### config.mk
export PLATFORM = ihp-sg13g2
export DESIGN_NAME = ram_loadable
export DESIGN_NICKNAME = d
export VERILOG_FILES = /design/src/rtl/ram_loadable.sv
export SDC_FILE = /design/constraint.sdc
export NUM_CORES = 1
export LEC_CHECK = 0
export BUFFER_PORTS_ARGS = -buffer_cell sg13g2_buf_2
export CAP_MARGIN = 20
export CORE_MARGIN = 24
export CORE_UTILIZATION = 25
export DETAILED_ROUTE_END_ITERATION = 8
export GPL_ROUTABILITY_DRIVEN = 0
export SYNTH_ARGS = -nofsm -noshare
export SYNTH_HDL_FRONTEND = slang
export SYNTH_SLANG_ARGS = --single-unit
export TNS_END_PERCENT = 30
### constraint.sdc
create_clock -name CLK -period 1.7 [get_ports CLK]
set_input_delay 0.34 -clock CLK [delete_from_list [all_inputs] [get_ports CLK]]
set_output_delay 0.34 -clock CLK [all_outputs]
set_load 0.02 [all_outputs]
### src/rtl/ram_loadable.sv
// Loadable RAM: asynchronous-read memory with a post-reset zero-clear sequence
// and a PROG-mode streaming loader (valid/ready, auto-incrementing pointer).
module ram_loadable #(
  parameter int DATA_W         = 8,
  parameter int ADDR_W         = 4,
  parameter bit CLEAR_ON_RESET = 1'b1
) (
  input  logic              CLK,
  input  logic              RESET,
  input  logic [ADDR_W-1:0] ADDR,
  input  logic [DATA_W-1:0] DIN,
  input  logic              RI,
  output logic [DATA_W-1:0] DOUT,
  input  logic              PROG,
  input  logic              LD_VALID,
  output logic              LD_READY,
  output logic [ADDR_W-1:0] LD_PTR,
  output logic              LD_DONE,
  output logic              BUSY
);

  localparam int DEPTH = 2 ** ADDR_W;

  localparam logic [1:0] ST_CLEAR = 2'd0;
  localparam logic [1:0] ST_RUN   = 2'd1;
  localparam logic [1:0] ST_LOAD  = 2'd2;
  localparam logic [1:0] ST_RESET = CLEAR_ON_RESET ? ST_CLEAR : ST_RUN;

  logic [1:0]        state_reg;
  logic [ADDR_W-1:0] cnt_reg;
  logic [ADDR_W-1:0] ptr_reg;
  logic              done_reg;

  logic [DATA_W-1:0] mem [DEPTH];

  logic              in_clear;
  logic              in_run;
  logic              in_load;
  logic              clear_last;
  logic              ptr_last;
  logic              we;
  logic [ADDR_W-1:0] waddr;
  logic [DATA_W-1:0] wdata;

  assign in_clear   = (state_reg == ST_CLEAR);
  assign in_run     = (state_reg == ST_RUN);
  assign in_load    = (state_reg == ST_LOAD);
  assign clear_last = &cnt_reg;
  assign ptr_last   = &ptr_reg;

  // Single write port shared by the clear sweep, RUN writes and the loader.
  always_comb begin
    we    = 1'b0;
    waddr = ADDR;
    wdata = DIN;
    if (!RESET) begin
      if (in_clear) begin
        we    = 1'b1;
        waddr = cnt_reg;
        wdata = '0;
      end else if (in_load) begin
        we    = LD_VALID;
        waddr = ptr_reg;
      end else if (in_run) begin
        we    = RI;
      end
    end
  end

  always_ff @(posedge CLK) begin
    if (we) begin
      mem[waddr] <= wdata;
    end
  end

  always_ff @(posedge CLK) begin
    if (RESET) begin
      state_reg <= ST_RESET;
      cnt_reg   <= '0;
      ptr_reg   <= '0;
      done_reg  <= 1'b0;
    end else begin
      case (state_reg)
        ST_CLEAR: begin
          cnt_reg <= cnt_reg + ADDR_W'(1);
          if (clear_last) begin
            state_reg <= PROG ? ST_LOAD : ST_RUN;
          end
        end
        ST_RUN: begin
          if (PROG) begin
            state_reg <= ST_LOAD;
            ptr_reg   <= '0;
            done_reg  <= 1'b0;
          end
        end
        ST_LOAD: begin
          // LD_READY is 1 here, so a valid word completes even on the PROG=0 edge.
          if (LD_VALID) begin
            ptr_reg <= ptr_reg + ADDR_W'(1);
            if (ptr_last) begin
              done_reg <= 1'b1;
            end
          end
          if (!PROG) begin
            state_reg <= ST_RUN;
          end
        end
        default: state_reg <= ST_RUN;
      endcase
    end
  end

  assign BUSY     = RESET ? CLEAR_ON_RESET : in_clear;
  assign LD_READY = !RESET && in_load;
  assign LD_PTR   = RESET ? '0 : ptr_reg;
  assign LD_DONE  = !RESET && done_reg;
  assign DOUT     = (RESET || in_clear) ? '0 : mem[ADDR];

endmodule
==> results.sh, run 1 <==
export IMPL_design_final_nets=723
export IMPL_grt_pass1_vias=4526
export IMPL_dr_pass1_iters=4
export IMPL_clock_path_buffers=3
export IMPL_fp_dieW_um=270
export IMPL_wl_per_cell_um=28.7
export IMPL_cts_reportedPaths_clkPinSlew_ps=30
export IMPL_p_sw_mw=1.69
export IMPL_end_kind="primary output"
export IMPL_cp_required_ps=1360
export IMPL_yosysSeqAreaShare_pct=55.2
export IMPL_io_pins=32
export IMPL_avgSynthCellArea_sq_um=25.8
export IMPL_initialDrtViolationCount=145
export IMPL_antenna_cells=0
export IMPL_rsz0062_at_grt="no"
export IMPL_cts_hold_buf=0
export IMPL_wl_um=20500
export IMPL_setup_viol=0
export IMPL_portBuffers=31
export IMPL_status="finished with violations"
export IMPL_grt_total_usage_pct=3.85
export IMPL_grt_first_pass_wirelength_um=31900
export IMPL_slew_headroom_pct=84.7
export IMPL_drive_gt1_share_pct=17.3
export IMPL_finalCriticalPeriod_ps=1640
export IMPL_seq_power_share_pct=53.0
export IMPL_hold_depth=2
export IMPL_worstMarginPinSlew_ps=385
export IMPL_netlist_area_sq_um=12300
export IMPL_insertion_delay_ps=360
export IMPL_drv_fanout=1
export IMPL_postRouteAntennaNets=0
export IMPL_finalClockSkew_ps=7.49
export IMPL_r2r_end="mem[10][5]"
export IMPL_cts_sinks=139
export IMPL_die_area_sq_um=72900
export IMPL_coreArea_sq_um=48600
export IMPL_grt_ovfl_total=0
export IMPL_swShare_pct=16.3
export IMPL_cts_max_level=5
export IMPL_intPower_mw=8.66
export IMPL_slew_viol_final=0
export IMPL_r2r_setup_slack_ps=220
export IMPL_taps=0
export IMPL_min_path_type="primary input to register"
export IMPL_min_to="state_reg[1]"
export IMPL_yosysWarningCount=1
export IMPL_grt_max_degree=17
export IMPL_vias=3994
export IMPL_wl_metal3_um=9140
export IMPL_ys_flop_type="dfrbpq_1"
export IMPL_cts_tree="done"
export IMPL_max_freq_ghz=0.609
export IMPL_clkPwrFrac_pct=38.6
export IMPL_drc=0
export IMPL_r2r_start="state_reg[0]"
export IMPL_p_per_area_nw_per_um2=672
export IMPL_start_util_pct=25.4
export IMPL_top_layer_used="Metal4"
export IMPL_combPwrFrac_pct=8.4
export IMPL_path_class="primary input to primary output"
export IMPL_syn_inst=477
export IMPL_largest_register_ffs=128
export IMPL_cp_max_fo=8
export IMPL_syn2layout_area_growth_pct=24.9
export IMPL_dp_hpwl_um=15500
export IMPL_root_buffer="buf_8"
export IMPL_wl_metal2_um=11300
export IMPL_synth_area_leader_cell="dfrbpq_1"
export IMPL_fp_dieH_um=270
export IMPL_dr_wl_metal4_um=76
export IMPL_synth_cell_types=29
export IMPL_final_hold_violation_count=0
export IMPL_place_ws_ps=-7.81
export IMPL_setup_ws_ps=58.5
export IMPL_antenna_found_initial=0
export IMPL_leakagePower_nw=2190
export IMPL_cts_buffers=49
export IMPL_violations="max-fanout violations"
export IMPL_worstPathArrival_ps=1300
export IMPL_yosys_top_cells_area="dfrbpq_1 (55%), mux2_1 (20%), mux4_1 (12%)"
export IMPL_cp_start_kind="primary input"
export IMPL_min_from="RESET"
export IMPL_rows=58
export IMPL_fin_tns_setup_ps=0
export IMPL_ys_seq_elements=139
export IMPL_final_period_utilization_pct=96.6
export IMPL_r2r_cells=7
export IMPL_drv_cap=0
export IMPL_synth_top_area_share_pct=55.2
export IMPL_ir_drop_uv=11700
export IMPL_viasPerCell=5.59
[power groups by stage]
stage | Clock, mW | Sequential (mW) | Combinational, mW
after global routing | 4.19 | 5.53 | 0.946
final | 3.99 | 5.48 | 0.873
after global placement | 0 | 5.54 | 0.843
after floorplan | 0 | 5.42 | 0.723
after CTS | 4.02 | 5.49 | 0.871
after detailed placement | 0 | 5.53 | 0.855
[Yosys cell counts, types with 2 or more instances]
master,number
inv_1,6
mux4_1,40
buf_8,2
xor2_1,4
a22oi_1,2
nand3b_1,3
nor3_1,4
xnor2_1,2
or2_1,2
dfrbpq_1,139
nor4_2,2
nand4_1,4
buf_4,11
and2_1,2
mux2_1,135
buf_2,16
a21oi_1,4
nand2b_1,5
o21ai_1,6
nor2_1,19
nand2_1,16
nor2b_1,23
buf_1,23
nand3_1,2
[cells by family (layout without fill, tap and decap cells)]
family | after synthesis | after routing | synth area share [%]
other | 1 | 139 | 0.0589
buffers and inverters | 58 | 158 | 4.48
and+or+nand+nor | 85 | 85 | 6.20
DFF | 139 | 139 | 55.2
muxes | 176 | 176 | 32.4
AOI/OAI and AO/OA | 12 | 12 | 0.912
xor gates and xnor gates | 6 | 6 | 0.707
[final cells by class]
class | instances | area [sq um]
clock buffer | 49 | 1500
fill | 3059 | 33200
multi-input combinational | 279 | 4960
sequential | 139 | 6810
clock inverter | 11 | 59.9
inverter | 6 | 32.7
timing repair buffer | 92 | 1020
tie | 139 | 1010
[worst max-delay path: stages]
cell and delay, ps:
buf_4 100, buf_16 100, buf_2 120, mux4_1 240, mux4_1 210, nor2b_1 80, buf_2 100
[repair_timing]
| action | 4_1_cts | 5_1_grt |
|---|---|---|
| pin swaps | 0 | 0 |
| setup buffers | 0 | 4 |
| resized for setup | 3 | 4 |
| endpoints found under the setup margin | 3 | 8 |
[cells in the final DEF, fill, tap and decap left out, types with 3 or more instances in the layout]
| master | count |
|---|---|
| dfrbpq_1 | 137 |
| buf_8 | 42 |
| nand2b_1 | 5 |
| o21ai_1 | 6 |
| buf_16 | 18 |
| buf_4 | 4 |
| nor2b_1 | 23 |
| nor2_1 | 19 |
| xor2_1 | 4 |
| tiehi | 139 |
| nand4_1 | 4 |
| nand2_1 | 16 |
| inv_1 | 17 |
| nand3b_1 | 3 |
| mux4_1 | 40 |
| nor3_1 | 4 |
| a21oi_1 | 4 |
| mux2_1 | 135 |
| buf_1 | 24 |
| buf_2 | 53 |
[through the flow]
stage | utilization [%] | area, sq um | cells | power, mW | hold WS (ps)
after global routing | 31.7 | 15400 | 715 | 10.7 | 148
after detailed placement | 28.2 | 13700 | 651 | 6.38 | 309
after CTS | 31.6 | 15300 | 711 | 10.4 | 142
after floorplan | - | 13300 | 615 | 6.15 | 299
final | 31.7 | 15400 | 715 | 10.4 | 157
after global placement | 28.2 | 13700 | 651 | 6.38 | 308
[per-layer routing]
| layer | vias up | track usage [%] |
|---|---|---|
| Metal1 | 2189 | - |
| Metal2 | 1795 | 9.49 |
| Metal5 | - | 0 |
| Metal3 | 10 | 6.24 |
| Metal4 | 0 | 0 |
[worst max path at each step]
stage                       start       to  slack, ps  cells after the start
after detailed placement  ADDR[2]  DOUT[2]         -8                      7
after global placement    ADDR[2]  DOUT[2]          1                      7
after CTS                 ADDR[2]  DOUT[2]         20                      7
final                     ADDR[2]  DOUT[3]         60                      7
after floorplan           ADDR[2]  DOUT[0]         70                      5
after global routing      ADDR[2]  DOUT[1]        0.8                      7
Power figures use the tool's default switching activity.
==> run 2, diff against run 1 <==
==> constraint.sdc (replaced) <==
create_clock -name CLK -period 1.7 [get_ports CLK]
set_input_delay 0.17 -clock CLK [delete_from_list [all_inputs] [get_ports CLK]]
set_output_delay 0.17 -clock CLK [all_outputs]
set_load 0.02 [all_outputs]
==> run 2 against run 1 <==
Effect of this change: the flow still finishes with violations (max-fanout violations); fmax up 3.5%; register-to-register slack worse by 110 ps; clock power about the same; global-route usage grew 0.17 points; critical path type is now register to register.
==> results.sh, run 2 (synthesized netlist as in run 1, its figures left out) <==
export IMPL_clock_path_buffers=3
export IMPL_coreArea_sq_um=48600
export IMPL_slew_headroom_pct=83.5
export IMPL_final_period_utilization_pct=93.3
export IMPL_worstMarginPinSlew_ps=414
export IMPL_hold_depth=3
export IMPL_fin_area_sq_um=15200
export IMPL_cts_tree="done"
export IMPL_insertion_delay_ps=370
export IMPL_critPathTopFamily="simple AND/OR/NAND/NOR gates"
export IMPL_final_hold_violation_count=0
export IMPL_clkPwrFrac_pct=38.7
export IMPL_regArea_sq_um=6810
export IMPL_crit_path_frequent_cell="mux2_1"
export IMPL_cp_start_kind="register"
export IMPL_rows=58
export IMPL_min_path_type="primary input to register"
export IMPL_slew_viol_final=0
export IMPL_combPwrFrac_pct=8.4
export IMPL_design_final_nets=720
export IMPL_die_area_sq_um=72900
export IMPL_start_util_pct=25.4
export IMPL_path_class="register to register"
export IMPL_violations="max-fanout violations"
export IMPL_worst_path_stages=6
export IMPL_antenna_found_initial=0
export IMPL_grt_max_degree=17
export IMPL_holdWs_ps=99.1
export IMPL_viasPerCell=5.63
export IMPL_cts_max_level=5
export IMPL_max_freq_ghz=0.630
export IMPL_leakagePower_nw=2190
export IMPL_wl_per_cell_um=29.9
export IMPL_path_cells="mux2_1, o21ai_1, nand4_1, nor2_1, buf_8, mux2_1"
export IMPL_rsz0062_at_grt="no"
export IMPL_dr_wl_metal4_um=121
export IMPL_seq_power_share_pct=52.9
export IMPL_cts_buffers=49
export IMPL_drv_fanout=1
export IMPL_portBuffers=31
export IMPL_drc=0
export IMPL_cp_required_ps=1950
export IMPL_finalNonFillerCells=712
export IMPL_cts_reportedPaths_clkPinSlew_ps=30
export IMPL_grt_total_usage_pct=4.02
export IMPL_syn2layout_area_growth_pct=23.7
export IMPL_dp_hpwl_um=15700
export IMPL_intPower_mw=8.65
export IMPL_fp_dieH_um=270
export IMPL_wl_metal2_um=11800
export IMPL_cp_max_fo=7
export IMPL_slowest_stage="nor2_1"
export IMPL_grt_pass1_vias=4405
export IMPL_cts_sinks=139
export IMPL_postLayoutCoreUtil_pct=31.4
export IMPL_fin_tns_setup_ps=0
export IMPL_critPathBufInv=1
export IMPL_ir_drop_uv=6090
export IMPL_status="finished with violations"
export IMPL_worstPathArrival_ps=1830
export IMPL_swShare_pct=16.4
export IMPL_finalCriticalPeriod_ps=1590
export IMPL_cpPeakStageDelay_ps=270
export IMPL_r2r_cells=6
export IMPL_grt_first_pass_wirelength_um=32600
export IMPL_dpl_instance_area_sq_um=13600
export IMPL_finalClockSkew_ps=5.02
export IMPL_wl_um=21300
export IMPL_fillerInstances=3087
export IMPL_taps=0
export IMPL_postRouteAntennaNets=0
export IMPL_fp_dieW_um=270
export IMPL_multi_input_area_sq_um=4960
export IMPL_vias=4006
export IMPL_drv_cap=0
export IMPL_antenna_cells=0
export IMPL_top_layer_used="Metal4"
export IMPL_grt_ovfl_total=0
export IMPL_p_sw_mw=1.70
export IMPL_setup_viol=0
export IMPL_initialDrtViolationCount=162
export IMPL_largest_register_ffs=128
export IMPL_dr_pass1_iters=4
export IMPL_drive_gt1_share_pct=16.4
export IMPL_root_buffer="buf_8"
export IMPL_p_per_area_nw_per_um2=679
export IMPL_end_kind="register"
export IMPL_layout_common_cells="dfrbpq_1 (139), tiehi (139), mux2_1 (135), buf_2 (54), mux4_1 (40)"
export IMPL_place_inst=650
export IMPL_wl_metal3_um=9400
export IMPL_io_pins=32
run 2: through the flow:
step                      worst slack [ps]  total power [mW]
after floorplan                        413              6.15
after global placement                 175              6.36
after detailed placement               136              6.38
after CTS                             30.2              10.4
after global routing                 0.935              10.7
final                                  114              10.3
run 2: final timing paths:
kind	end	from	slack, ps
hold / removal	mem[9][0]	DIN[0]	100
setup / recovery	mem[6][6]	state_reg[1]	110
hold reg to reg	mem[15][6]	mem[15][6]	310
setup reg to reg	mem[6][6]	state_reg[1]	110
run 2: cell type report:
type | instances | share of cell area, %
Sequential cell | 139 | 44.7
Tie cell | 139 | 6.62
Multi-Input combinational cell | 279 | 32.5
Timing Repair Buffer | 89 | 5.74
Clock inverter | 11 | 0.393
Clock buffer | 49 | 9.86
Inverter | 6 | 0.214
run 2: power by group through the flow:
stage               combinational (mW)  sequential, mW  clock, mW
CTS                              0.878            5.48       4.04
global route                     0.948            5.52       4.21
detailed placement               0.864            5.51          0
global placement                 0.857            5.50          0
finish                           0.873            5.47       4.00
floorplan                        0.723            5.42          0
run 2: worst min-delay path, stage by stage:
cell	delay [ps]
buf_2	60
nor2b_1	90
mux2_1	110
run 2: what timing repair did:
action,4_1_cts,5_1_grt
gates resized for setup,0,2
hold buffers,2,0
setup endpoints to repair,0,6
endpoints found under the hold margin,2,0
setup buffers,0,0
run 2: layer usage:
layer,vias to the layer above,track usage [%]
Metal2,1794,9.95
Metal1,2190,-
Metal3,22,6.47
Metal5,-,0
Metal4,0,0
==> run 3, diff against run 2 <==
Settings changed: CORE_UTILIZATION 25 to 40.
==> run 3 against run 2 <==
Effect of this change: the flow still finishes with violations (max-fanout violations); worst hold slack is essentially flat; design area shrank 0.70%; clock power hardly changed; largest cell class unchanged.
==> results.sh, run 3 (synthesized netlist as in run 1, its figures left out) <==
export IMPL_syn2layout_area_growth_pct=22.8
export IMPL_grt_max_degree=17
export IMPL_p_sw_mw=1.70
export IMPL_antenna_found_initial=0
export IMPL_ir_drop_uv=14300
export IMPL_cp_required_ps=1950
export IMPL_status="finished with violations"
export IMPL_grt_pass1_vias=4509
export IMPL_path_class="register to register"
export IMPL_cpPeakStageDelay_ps=260
export IMPL_cp_max_fo=8
export IMPL_vias=4070
export IMPL_viasPerCell=5.73
export IMPL_combPwrFrac_pct=8.5
export IMPL_antenna_cells=0
export IMPL_cts_buffers=49
export IMPL_drv_fanout=1
export IMPL_wl_um=20900
export IMPL_fp_dieW_um=224
export IMPL_start_util_pct=41.4
export IMPL_fin_tns_setup_ps=0
export IMPL_setup_viol=0
export IMPL_die_area_sq_um=50000
export IMPL_dp_hpwl_um=15500
export IMPL_p_per_area_nw_per_um2=683
export IMPL_slowest_stage="dfrbpq_1"
export IMPL_postCtsSetupBuffers=0
export IMPL_root_buffer="buf_8"
export IMPL_slew_headroom_pct=83.9
export IMPL_grt_first_pass_wirelength_um=32100
export IMPL_holdWs_ps=99.0
export IMPL_rows=45
export IMPL_layout_common_cells="dfrbpq_1 (139), tiehi (139), mux2_1 (135), buf_2 (50), mux4_1 (40)"
export IMPL_cts_tree="done"
export IMPL_slew_viol_final=0
export IMPL_grt_total_usage_pct=5.62
export IMPL_clkPwrFrac_pct=38.6
export IMPL_final_period_utilization_pct=91.6
export IMPL_final_hold_violation_count=0
export IMPL_worstMarginPinSlew_ps=405
export IMPL_clock_path_buffers=3
export IMPL_drv_cap=0
export IMPL_grt_ovfl_total=0
export IMPL_cp_start_kind="register"
export IMPL_rsz0062_at_grt="no"
export IMPL_dr_pass1_iters=4
export IMPL_intPower_mw=8.64
export IMPL_portBuffers=31
export IMPL_initialDrtViolationCount=140
export IMPL_wl_per_cell_um=29.4
export IMPL_cts_max_level=5
export IMPL_io_pins=32
export IMPL_fp_dieH_um=224
export IMPL_cts_reportedPaths_clkPinSlew_ps=30
export IMPL_finalClockSkew_ps=6.26
export IMPL_leakagePower_nw=1020
export IMPL_insertion_delay_ps=370
export IMPL_drc=0
export IMPL_coreArea_sq_um=29800
export IMPL_max_freq_ghz=0.642
export IMPL_postRouteAntennaNets=0
export IMPL_min_path_type="primary input to register"
export IMPL_seq_power_share_pct=52.9
export IMPL_violations="max-fanout violations"
export IMPL_swShare_pct=16.5
export IMPL_largest_register_ffs=128
export IMPL_finalCriticalPeriod_ps=1560
export IMPL_worstPathArrival_ps=1810
export IMPL_taps=0
export IMPL_cts_sinks=139
export IMPL_end_kind="register"
export IMPL_path_cells="buf_2, inv_1, mux2_1, nand4_1, nor2_1, buf_2, mux2_1"
export IMPL_design_final_nets=718
export IMPL_drive_gt1_share_pct=15.4
==> run 3: changes by cell type in the layout (fill, tap and decap cells not counted), sizes merged <==
cell,delta
buf,-1
dlygate4sd3,-1
==> run 3: worst paths after layout <==
kind                      from    endpoint  slack [ps]  cells after the start
setup / recovery  state_reg[0]  mem[11][6]         140                      7
hold / removal        LD_VALID  ptr_reg[0]         100                      5
setup reg to reg  state_reg[0]  mem[11][6]         140                      7
hold reg to reg     mem[14][3]  mem[14][3]         310                      1
==> run 3: through the flow <==
| step | cells | area [sq um] | power (mW) | utilization (%) | worst slack, ps |
|---|---|---|---|---|---|
| finish | 710 | 15100 | 10.3 | 50.8 | 143 |
| floorplan | 615 | 13300 | 6.15 | - | 413 |
| global placement | 649 | 13600 | 6.35 | 45.5 | 171 |
| global route | 710 | 15100 | 10.7 | 50.8 | 7.92 |
| CTS | 710 | 15100 | 10.4 | 50.8 | 30.2 |
| detailed placement | 649 | 13600 | 6.38 | 45.5 | 121 |
==> run 3: critical path, delay by kind of cell, from the launching register on <==
kind,cells,cell delay [ps]
buffers and inverters,3,430
multiplexers,2,370
AND/OR/NAND/NOR,2,370
flip-flops,1,260
==> run 3: layer usage <==
metal   vias to the layer above  GRT usage, %  wire length [um]
Metal5                        -             0                 0
Metal4                        0             0                37
Metal3                       14          9.22              9460
Metal2                     1882          13.7             11400
Metal1                     2174             -                 -
==> run 3: power groups by stage <==
stage / clock [mW] / sequential [mW] / combinational (mW)
2_1_floorplan: 0 / 5.42 / 0.723
3_3_place_gp: 0 / 5.49 / 0.853
3_5_place_dp: 0 / 5.51 / 0.864
4_1_cts: 4.04 / 5.48 / 0.878
5_1_grt: 4.20 / 5.52 / 0.948
6_report: 4.00 / 5.47 / 0.877
==> run 3: layout make-up <==
class | count | area [sq um]
clock buffer | 49 | 1500
clock inverter | 11 | 59.9
fill | 1593 | 14700
inverter | 6 | 32.7
multi-input combinational | 279 | 4960
sequential | 139 | 6810
tie | 139 | 1010
timing repair buffer | 87 | 762
==> run 3: what timing repair did <==
action | CTS | global route
endpoints found under the setup margin | 1 | 28
endpoints found under the hold margin | 1 | 0
gates resized for setup | 1 | 2
hold buffers | 1 | 0
